**src/rtl/dti_dly_var.sv**
```systemverilog
// dti_dly_var
//   Runtime-configurable transaction delay line on a valid/ready stream.
//   Output is held back until the latched delay (dly_q) items are buffered,
//   then one item is released per accepted input, so dout lags din by exactly
//   dly_q transactions. A flush pulse drains whatever is buffered.
//
// Parameters
//   MAX_LEN  storage depth / maximum delay (any integer >= 1)
//   W_DIN    data width
//   W_LEN    width of the delay and occupancy fields
//
// Ports
//   clk, rst              clock, synchronous active-high reset
//   dly                   requested delay, clamped to [1, MAX_LEN]
//   flush                 single-cycle drain request
//   din_data/valid/ready  input stream
//   dout_data/valid/ready output stream (dout_data = head of buffer)
//   cnt                   registered occupancy
//   primed                registered, high while in RUN
module dti_dly_var #(
  parameter int MAX_LEN = 16,
  parameter int W_DIN   = 16,
  parameter int W_LEN   = $clog2(MAX_LEN + 1)
) (
  input  logic             clk,
  input  logic             rst,
  input  logic [W_LEN-1:0] dly,
  input  logic             flush,
  input  logic [W_DIN-1:0] din_data,
  input  logic             din_valid,
  output logic             din_ready,
  output logic [W_DIN-1:0] dout_data,
  output logic             dout_valid,
  input  logic             dout_ready,
  output logic [W_LEN-1:0] cnt,
  output logic             primed
);

  localparam int               W_PTR      = (MAX_LEN > 1) ? $clog2(MAX_LEN) : 1;
  localparam logic [W_LEN-1:0] L_MAX      = W_LEN'(MAX_LEN);
  localparam logic [W_LEN-1:0] L_ONE      = W_LEN'(1);
  localparam logic [W_PTR-1:0] L_PTR_LAST = W_PTR'(MAX_LEN - 1);

  typedef enum logic [1:0] {S_FILL, S_RUN, S_DRAIN} state_t;

  state_t           r_state;
  logic [W_LEN-1:0] r_cnt;
  logic [W_LEN-1:0] r_dly_q;
  logic [W_PTR-1:0] r_wr_ptr;
  logic [W_PTR-1:0] r_rd_ptr;
  logic             r_primed;
  logic [W_DIN-1:0] r_mem [MAX_LEN];

  logic [W_LEN-1:0] w_dly_clamp;
  logic [W_LEN-1:0] w_dly_eff;
  logic             w_din_ready;
  logic             w_dout_valid;
  logic             w_din_acc;
  logic             w_dout_acc;
  logic             w_flush_go;
  logic [W_LEN-1:0] w_cnt_nxt;

  always_comb begin
    w_dly_clamp = dly;
    if (dly == '0)
      w_dly_clamp = L_ONE;
    else if (dly > L_MAX)
      w_dly_clamp = L_MAX;

    // While empty in FILL the delay follows the input live, so the very
    // first accept already uses the current request; otherwise it is frozen.
    w_dly_eff = ((r_state == S_FILL) && (r_cnt == '0)) ? w_dly_clamp : r_dly_q;

    w_din_ready  = 1'b0;
    w_dout_valid = 1'b0;
    case (r_state)
      S_FILL: begin
        w_din_ready  = (r_cnt < w_dly_eff);
        w_dout_valid = 1'b0;
      end
      S_RUN: begin
        w_dout_valid = (r_cnt == w_dly_eff);
        w_din_ready  = (r_cnt < w_dly_eff) || dout_ready;
      end
      S_DRAIN: begin
        w_din_ready  = 1'b0;
        w_dout_valid = (r_cnt != '0);
      end
      default: begin
        w_din_ready  = 1'b0;
        w_dout_valid = 1'b0;
      end
    endcase
    if (rst) begin
      w_din_ready  = 1'b0;
      w_dout_valid = 1'b0;
    end

    w_din_acc  = din_valid && w_din_ready;
    w_dout_acc = w_dout_valid && dout_ready;
    w_cnt_nxt  = r_cnt + W_LEN'(w_din_acc) - W_LEN'(w_dout_acc);

    // An accept in the flush cycle counts as buffered data to drain.
    w_flush_go = flush && (r_state != S_DRAIN) && ((r_cnt != '0) || w_din_acc);
  end

  always_ff @(posedge clk) begin
    if (rst) begin
      r_state  <= S_FILL;
      r_cnt    <= '0;
      r_dly_q  <= L_ONE;
      r_wr_ptr <= '0;
      r_rd_ptr <= '0;
      r_primed <= 1'b0;
    end else begin
      r_cnt   <= w_cnt_nxt;
      r_dly_q <= w_dly_eff;

      if (w_din_acc)
        r_wr_ptr <= (r_wr_ptr == L_PTR_LAST) ? '0 : r_wr_ptr + W_PTR'(1);
      if (w_dout_acc)
        r_rd_ptr <= (r_rd_ptr == L_PTR_LAST) ? '0 : r_rd_ptr + W_PTR'(1);

      case (r_state)
        S_FILL: begin
          if (w_flush_go) begin
            r_state  <= S_DRAIN;
            r_primed <= 1'b0;
          end else if (w_cnt_nxt == w_dly_eff) begin
            r_state  <= S_RUN;
            r_primed <= 1'b1;
          end
        end
        S_RUN: begin
          if (w_flush_go) begin
            r_state  <= S_DRAIN;
            r_primed <= 1'b0;
          end
        end
        S_DRAIN: begin
          if (w_cnt_nxt == '0) begin
            r_state  <= S_FILL;
            r_primed <= 1'b0;
          end
        end
        default: begin
          r_state  <= S_FILL;
          r_primed <= 1'b0;
        end
      endcase
    end
  end

  // Storage is not reset; contents are only observable while dout_valid.
  always_ff @(posedge clk) begin
    if (w_din_acc)
      r_mem[r_wr_ptr] <= din_data;
  end

  assign din_ready  = w_din_ready;
  assign dout_valid = w_dout_valid;
  assign dout_data  = r_mem[r_rd_ptr];
  assign cnt        = r_cnt;
  assign primed     = r_primed;

endmodule

```
**config.mk**
```make
export PLATFORM = asap7
export DESIGN_NAME = dti_dly_var
export DESIGN_NICKNAME = d
export VERILOG_FILES = /design/src/rtl/dti_dly_var.sv
export SDC_FILE = /design/constraint.sdc
export NUM_CORES = 1
export LEC_CHECK = 0
export BUFFER_PORTS_ARGS = -buffer_cell BUFx2_ASAP7_75t_R
export CAP_MARGIN = 10
export CORE_UTILIZATION = 55
export CORNER = WC
export DETAILED_ROUTE_END_ITERATION = 12
export GPL_TIMING_DRIVEN = 0
export HOLD_SLACK_MARGIN = 5.0
export PLACE_DENSITY_LB_ADDON = 0.15
export SLEW_MARGIN = 20
export SYNTH_ARGS = -nofsm -noshare
export SYNTH_HDL_FRONTEND = slang
export SYNTH_SLANG_ARGS = --single-unit
```
**constraint.sdc**
```tcl
# times in ps, capacitances in fF
create_clock -name clk -period 1720 [get_ports clk]
set_input_delay 344 -clock clk [delete_from_list [all_inputs] [get_ports clk]]
set_output_delay 344 -clock clk [all_outputs]
set_load 3 [all_outputs]
```
Yosys cells after proc, flatten, opt, wreduce, memory -nomap -nowiden --
Memory sizes are Yosys's and may differ from the RTL's. A register that Yosys moved wholly into a read port is not among the register bits. Index checks and enable logic that the tools add are counted.
Storage, ports and cells: bits in registers 21, memory bits (writable) 256, input bits 26, output and inout port bits 24, logic and storage cells 59, memories kept 1
Operators by class: $add $sub $neg 4, $lt $le $gt $ge 2, eq/ne operators 10, multiplexer cells 23, reduce and logical (&&, ||, !) cells 13
Memory list:
- r_mem | depth 16, width 16, read ports 1, clocked after Yosys merged registers in 1, wr ports 1, RTL line 52 | logic [W_DIN-1:0] r_mem [MAX_LEN];
Operators with widths (count):
- $mux 4 | 4
- $logic_not 5->1 | 3
- $mux 5 | 3
- $eq 5x5->1 | 2
- $add 4x1->4 const B | 2
- $eq 4x4->1 const B | 2
- $mux 1 | 8
- $mux 2 | 4
- $ne 2x2->1 const B | 3
- $pmux 2 s3 | 1
- $add 5x1->5 | 1
- $gt 5x5->1 const B | 1
- $logic_and 1x1->1 | 5
- $lt 5x5->1 | 1
- $reduce_bool 5->1 | 1
- $sub 5x1->5 | 1
- $pmux 1 s2 | 2
- $ne 3x2->1 const B | 1
- $pmux 1 s3 | 1
- $reduce_and 3->1 | 1
- $eq 2x1->1 const B | 1
- $eq 2x2->1 const B | 1
- $logic_not 2->1 | 1
- $logic_or 1x1->1 | 2

Logic depth before layout (Yosys ltp) --
Gate-level depths: netlist of the first run.
word-level depth 15, gate-level depth with buffers 17, mapped depth without buffers 14

Least setup slack after synthesis of the first run --
Ideal clock, no wire load.
kind input -> register, from input port dly[2], to register r_state[0], data arrival time 990.8 ps, path slack 701.9 ps, stages on the path 15, path buffers 1, path through OR3x1 -> AO21x1 -> OA211x2 -> OR4x1 -> OA31x2 -> XNOR2x1 -> AND2x2 -> FAx1 -> NOR2x1 -> AO32x1 -> XNOR2x2 -> XNOR2x2 -> AND4x1 -> AO32x1 -> BUFx3
Between the ends: cells in the longest elaborated chain, start to end 14, elaborated cells between the ends (all ways) 26, those cells by class add/sub: 2; order compare: 2; eq/ne: 5; mux: 9; reduce/logical: 8
Ends and longest elaborated chain:
- start, declared | RTL line 27 | input logic [W_LEN-1:0] dly,
- $gt 5x5->1 | RTL line 67 | else if (dly > L_MAX)
- $mux 5 | RTL line 67
- $mux 5 * | RTL line 65 | if (dly == '0)
- $mux 5 * | RTL line 72 | w_dly_eff = ((r_state == S_FILL) && (r_cnt == '0)) ? w_dly_clamp : r_dly_q;
- $lt 5x5->1 | RTL line 78, 83
- $logic_or 1x1->1 | RTL line 83 | w_din_ready = (r_cnt < w_dly_eff) || dout_ready;
- $pmux 1 s2 | RTL line 76 | case (r_state)
- $mux 1 | RTL line 94 | if (rst) begin
- $logic_and 1x1->1 | RTL line 99 | w_din_acc = din_valid && w_din_ready;
- $add 5x1->5 | RTL line 101 | w_cnt_nxt = r_cnt + W_LEN'(w_din_acc) - W_LEN'(w_dout_acc);
- $sub 5x1->5 | RTL line 101
- $eq 5x5->1 or $logic_not 5->1 (tied branches) | RTL line 129, 141
- $ne 3x2->1 (no line) or $ne 2x2->1 (tied branches)
- $reduce_and 3->1 (no line)
- end signal, assigned | RTL line 127 | r_state <= S_DRAIN;
- end signal, assigned | RTL line 130 | r_state <= S_RUN;
- end signal, assigned | RTL line 136 | r_state <= S_DRAIN;
- end, declared | RTL line 46 | state_t r_state;
Every way passes the cells marked *; elsewhere a longest branch is shown, timed or not. A chain may end at the register's enable or synchronous reset.

Final worst setup path of the first run --
from input port dly[3], to output port dout_valid
Between the ends: cells in the longest elaborated chain, start to end 7, elaborated cells between the ends (all ways) 8, those cells by class order compare: 1; eq/ne: 1; mux: 5; reduce/logical: 1
Ends and longest elaborated chain:
- $gt 5x5->1 | RTL line 67
- $mux 5 | RTL line 67
- $mux 5 * | RTL line 65
- $mux 5 * | RTL line 72
- $eq 5x5->1 * | RTL line 82 | w_dout_valid = (r_cnt == w_dly_eff);
- $pmux 1 s2 * | RTL line 76
- $mux 1 * | RTL line 94
- end, declared | RTL line 33 | output logic dout_valid,
Marks and branches as above.

==> results.json, run 1 <==
{
  "wl_per_cell_microns": 2.56,
  "rsz0062_at_grt": "no",
  "grt_overflow": 0,
  "top_layer_used": "M6",
  "cts_resized": 0,
  "outcome": "completed",
  "wl_m2_microns": 1780,
  "p_int_mw": 0.350,
  "synth-seq-area-share_pct": 41.3,
  "max_slew_margin_pct": 53.1,
  "period_share_pct": 59.6,
  "wl_m4_microns": 481,
  "yosysWarnings": 1,
  "grt_pass1_vias": 12484,
  "p_leak_nw": 2920,
  "skew_ps": 9.77,
  "start_kind": "primary input",
  "worstPathArrival_ps": 681,
  "syn_area_per_cell_sq_um": 0.127,
  "h-tree-depth": 2,
  "p_sw_mw": 0.145,
  "cap_violations": 0,
  "worstMarginPinSlew_ps": 150,
  "seqPwrFrac_pct": 41.2,
  "clockBufferDepth": 3,
  "vias_per_cell": 7.77,
  "holdCritPathClass": "flip-flop to flip-flop",
  "ir_drop_mv": 0.820,
  "diodes": 0,
  "num-fill-cells": 1913,
  "slew_violations": 0,
  "worst_slack_ps": 695,
  "routabilityCongestion": 0.586,
  "yosysUniqueCellTypes": 39,
  "final_antenna_net_count": 0,
  "synth_top_area_share_pct": 41.3,
  "die_h_microns": 21.0,
  "yosysTopAreaCell": "DFFHQNx1",
  "p_comb_share_pct": 32.8,
  "cts.clk_slew.worst_paths_ps": 22,
  "grt_max_degree": 12,
  "wl_m3_microns": 2250,
  "placement.setup.worst_slack_ps": 633,
  "cts_tree": "built",
  "finalPower_mw": 0.498,
  "drc": 0,
  "p_per_area_mw_per_mm2": 2320,
  "io_pins": 50,
  "reg2reg_from": "r_state[0]",
  "finalInstanceArea_sq_um": 214,
  "areaGrowthSynthToFinish_pct": 8.33,
  "vias": 14002,
  "path_class": "primary input to primary output",
  "grt_util_all_layers_pct": 12.7,
  "clock_latency_ps": 137,
  "die_area_sq_um": 439,
  "cp-startpoint": "dly[3]",
  "drive_gt1_share_pct": 31.6,
  "syn_area_sq_um": 198,
  "dpl_cell_area_sq_um": 205,
  "synth_nets": 1585,
  "drt_iter0_drc": 294,
  "final_cell_mix": "DFFHQNx1, AO21x1, NOR2x1, NAND2x1, BUFx2",
  "cts_root_buf": "BUFx4",
  "postCtsSetupRepairBufs": 0,
  "num_rows": 69,
  "fin_tns_setup_ps": 0,
  "clock.fmax_mhz": 975,
  "port_buffers": 48,
  "die_x_microns": 21.0,
  "end_kind": "primary output",
  "cts_hold_buf": 0,
  "syn_inst": 1558,
  "finalNetCount": 1672,
  "post-route-util_pct": 60.8,
  "drt_first_pass_iters": 4,
  "ys_seq_elements": 280,
  "wl_microns": 4620,
  "clockPowerShare_pct": 26.0,
  "period_needed_ps": 1025,
  "synth_top_cells_by_area": "DFFHQNx1, AO21x1, NOR2x1",
  "dp_hpwl_microns": 3290,
  "cts_buffers": 37,
  "start_util_pct": 56.1,
  "hold_violations": 0,
  "clock-sinks": 280,
  "grt_pass1_wl_microns": 6890,
  "setup_violations": 0,
  "mostFrequentLayoutCell": "DFFHQNx1",
  "swShare_pct": 29.1,
  "fp.coreArea_sq_um": 352,
  "path_max_fanout": 3,
  "hp-start": "r_rd_ptr[1]",
  "worstPathRequired_ps": 1376
}
sequential cells by signal (all words and copies together) (netlist names), named ones only:
signal,cells
r_dly_q,5
cnt,5
r_mem,256
r_rd_ptr,4
r_state,2
r_wr_ptr,4
synth_stat cells (all sizes together):
| cell type | n |
|---|---|
| DFFHQN | 280 |
| OR2 | 20 |
| AND2 | 22 |
| OA33 | 1 |
| BUF | 125 |
| NAND2 | 170 |
| XOR2 | 3 |
| OAI21 | 19 |
| AO32 | 2 |
| AOI21 | 7 |
| OA21 | 102 |
| INV | 135 |
| AND4 | 3 |
| OA211 | 118 |
| AND3 | 34 |
| OR5 | 2 |
| AO21 | 262 |
| OR4 | 1 |
| NAND3 | 5 |
| OA31 | 2 |
| AND5 | 2 |
| XNOR2 | 13 |
| NOR2 | 187 |
| AOI211 | 5 |
| OR3 | 37 |
| FA | 1 |
stage by stage:
stage	hold WS [ps]	std cells
2_1_floorplan	96.7	1558
3_5_place_dp	100	1744
4_1_cts	99.0	1801
6_report	99.9	1801
5_1_grt	103	1801
3_3_place_gp	99.8	1744
cells by family (layout without fill, tap and decap cells):
family | count (synthesis) | in the layout | synth area share, %
AND/OR/NAND/NOR | 483 | 483 | 22.4
AO/OA/AOI/OAI | 518 | 518 | 26.3
buffers and inverters | 260 | 365 | 8.56
adder cells (fa/ha/maj) | 1 | 1 | 0.103
flip-flops | 280 | 280 | 41.3
XOR/XNOR | 16 | 16 | 1.32
power groups by stage:
stage / sequential [mW] / clock (mW) / combinational, mW
global placement: 0.210 / 0 / 0.162
floorplan: 0.209 / 0 / 0.136
finish: 0.205 / 0.129 / 0.163
global route: 0.206 / 0.135 / 0.170
detailed placement: 0.210 / 0 / 0.162
CTS: 0.205 / 0.130 / 0.163
layout make-up:
class | count | area (sq um) | area share [%]
tap | 138 | 4.02 | 1.88
multi-input combinational | 1018 | 99.0 | 46.3
inverter | 135 | 5.98 | 2.79
clock buffer | 55 | 8.79 | 4.11
timing repair buffer | 48 | 3.50 | 1.63
buffer | 125 | 10.9 | 5.11
sequential | 280 | 81.6 | 38.1
clock inverter | 2 | 0.146 | 0.0681
final timing paths:
check | to | slack, ps | cells after the start
hold / removal | flip-flop | 100 | 2
setup reg to reg | r_state[0] | 848 | 16
setup / recovery | dout_valid | 695 | 8
hold reg to reg | flip-flop | 100 | 2
layer usage:
| layer | vias up | global-route usage [%] |
|---|---|---|
| M7 | - | 0 |
| M6 | 0 | 0 |
| M5 | 3 | 2.10 |
| M4 | 96 | 2.58 |
| M3 | 844 | 26.1 |
| M2 | 7717 | 30.7 |
| M1 | 5342 | - |
worst max-delay path, stage by stage:
cell and delay, ps:
BUFx2 29, OR3x1 45, AO21x1 42, OA211x2 53, OR4x1 69, OA21x2 44
NOR2x1 16, BUFx2 38
No activity file was read; power rests on OpenSTA's default activity.
==> run 2, diff against run 1 <==
- clock period: 1720 -> 840 ps (I/O delays scaled with it)
==> run 2 against run 1 <==
Compared with the run above:
- die area is the same
- first-iteration DRC count shrank 15%
- combinational power up 120%
- critical endpoint is now r_state[0]
==> results.json, run 2 (synthesis results as in run 1) <==
{
  "clock-sinks": 280,
  "port_buffers": 48,
  "p_int_mw": 0.735,
  "reg2reg_from": "r_state[1]",
  "path_max_fanout": 5,
  "h-tree-depth": 2,
  "cts_root_buf": "BUFx4",
  "clock.fmax_mhz": 1210,
  "worstMarginPinSlew_ps": 141,
  "dp_hpwl_microns": 3340,
  "max_slew_margin_pct": 56.1,
  "largest_reg_flops": 256,
  "cap_violations": 0,
  "drc": 0,
  "start_util_pct": 56.1,
  "drt_iter0_drc": 250,
  "grt_overflow": 0,
  "clockBufferDepth": 3,
  "finalNetCount": 1694,
  "num-fill-cells": 1915,
  "path_class": "flip-flop to flip-flop",
  "clockPowerShare_pct": 26.5,
  "hold_violations": 0,
  "cts.clk_slew.worst_paths_ps": 23,
  "mostFrequentLayoutCell": "DFFHQNx1",
  "final_cell_mix": "DFFHQNx1, AO21x1, NOR2x1, NAND2x1, BUFx2",
  "placement.setup.worst_slack_ps": -65.4,
  "start_kind": "flip-flop",
  "grt_pass1_vias": 12765,
  "routabilityCongestion": 0.608,
  "die_x_microns": 21.0,
  "p_per_area_mw_per_mm2": 4840,
  "die_h_microns": 21.0,
  "cts_buffers": 37,
  "reg2regPathDepth": 17,
  "drt_first_pass_iters": 6,
  "clock_latency_ps": 144,
  "num_rows": 69,
  "ir_drop_mv": 1.72,
  "cts_hold_buf": 0,
  "holdCritPathClass": "primary input to flip-flop",
  "min_path_cells": 2,
  "regArea_sq_um": 81.6,
  "skew_ps": 9.93,
  "final_antenna_net_count": 0,
  "wl_microns": 4760,
  "drive_gt1_share_pct": 33.0,
  "areaGrowthSynthToFinish_pct": 9.56,
  "grt_max_degree": 12,
  "hp-start": "din_data[11]",
  "seqPwrFrac_pct": 39.9,
  "worstPathRequired_ps": 970,
  "end_kind": "flip-flop",
  "rrSetupSlack_ps": 14,
  "slew_violations": 0,
  "setup_violations": 0,
  "period_needed_ps": 826,
  "wl_per_cell_microns": 2.60,
  "vias_per_cell": 7.69,
  "outcome": "completed",
  "worst_slack_ps": 13.9,
  "p_sw_mw": 0.309,
  "worstPathArrival_ps": 956,
  "holdWs_ps": 74.0,
  "fp.coreArea_sq_um": 352,
  "diodes": 0,
  "io_pins": 50,
  "p_comb_share_pct": 33.6,
  "swShare_pct": 29.5,
  "cp-startpoint": "r_state[1]",
  "period_share_pct": 98.4,
  "hold_path_end": "r_mem[0][11]",
  "grt_util_all_layers_pct": 13.0,
  "p_leak_nw": 2960,
  "vias": 14102,
  "top_register": "r_mem",
  "cts_tree": "built",
  "multi_input_area_sq_um": 99.1,
  "die_area_sq_um": 439,
  "r2r_end": "r_state[0]",
  "grt_pass1_wl_microns": 7050
}
[run 2: cell count changes in the layout (fill, tap and decap cells not counted), sizes merged]
cell  before  now
BUF      228  259
INV      137  138
[run 2: power by group through the flow]
stage                     Sequential [mW]  Combinational, mW  Clock, mW
final                               0.418              0.352      0.278
after global routing                0.420              0.365      0.289
after CTS                           0.418              0.336      0.278
after detailed placement            0.429              0.332          0
after global placement              0.429              0.329          0
after floorplan                     0.426              0.278          0
[run 2: repair_timing]
| action | in CTS | in global routing |
|---|---|---|
| pin swaps | 3 | 6 |
| gates resized for setup | 1 | 2 |
| gates cloned | 0 | 1 |
| setup endpoints to repair | 3 | 1 |
| setup buffers | 5 | 16 |
[run 2: routing by layer]
layer | routed length, microns | vias up | GRT usage (%) | share of wire [%]
M7 | 0 | - | 0 | 0
M6 | 0 | 0 | 0 | 0
M5 | 117 | 2 | 2.45 | 2.5
M4 | 543 | 108 | 3.54 | 11
M3 | 2310 | 884 | 26.6 | 49
M2 | 1780 | 7709 | 30.7 | 37
M1 | - | 5399 | - | -
[run 2: worst max-delay path by stage]
| stage | end | slack (ps) | cells after the start |
|---|---|---|---|
| floorplan | r_state[0] | -2 | 15 |
| global placement | r_state[0] | -61 | 16 |
| detailed placement | r_state[0] | -65 | 16 |
| CTS | r_state[0] | 0.7 | 17 |
| global route | r_state[0] | -3 | 17 |
| finish | r_state[0] | 14 | 17 |
[run 2: critical path, stage by stage (launching register included)]
cell and delay (ps):
DFFHQNx1 81, BUFx6f 30, AND4x2 58, BUFx6f 33, AOI211x1 28, OR2x4 55
OA21x2 39, OA211x2 63, BUFx6f 35, OR2x4 49, FAx1 61, NOR2x1 28
AO32x1 50, XNOR2x2 48, XNOR2x2 45, AND4x1 43, AO32x1 37, BUFx3 25
[run 2: area by class of cell]
cell class / count / share of cell area (%)
Clock buffer: 64 / 4.36
Tap cell: 138 / 1.86
Sequential cell: 280 / 37.7
Multi-Input combinational cell: 1018 / 45.8
Clock inverter: 3 / 0.101
Buffer: 125 / 5.05
Inverter: 135 / 2.77
Timing Repair Buffer: 70 / 2.37
[run 2: stage by stage]
step / util (%) / cell area [sq um] / power (mW) / setup TNS (ps) / std cells
global placement: 58.2 / 205 / 0.758 / -74.0 / 1744
finish: 61.5 / 216 / 1.05 / 0 / 1833
global route: 61.5 / 216 / 1.07 / -3.08 / 1833
floorplan: - / 198 / 0.704 / -2.11 / 1558
detailed placement: 58.2 / 205 / 0.761 / -83.3 / 1744
CTS: 61.1 / 215 / 1.03 / 0 / 1816
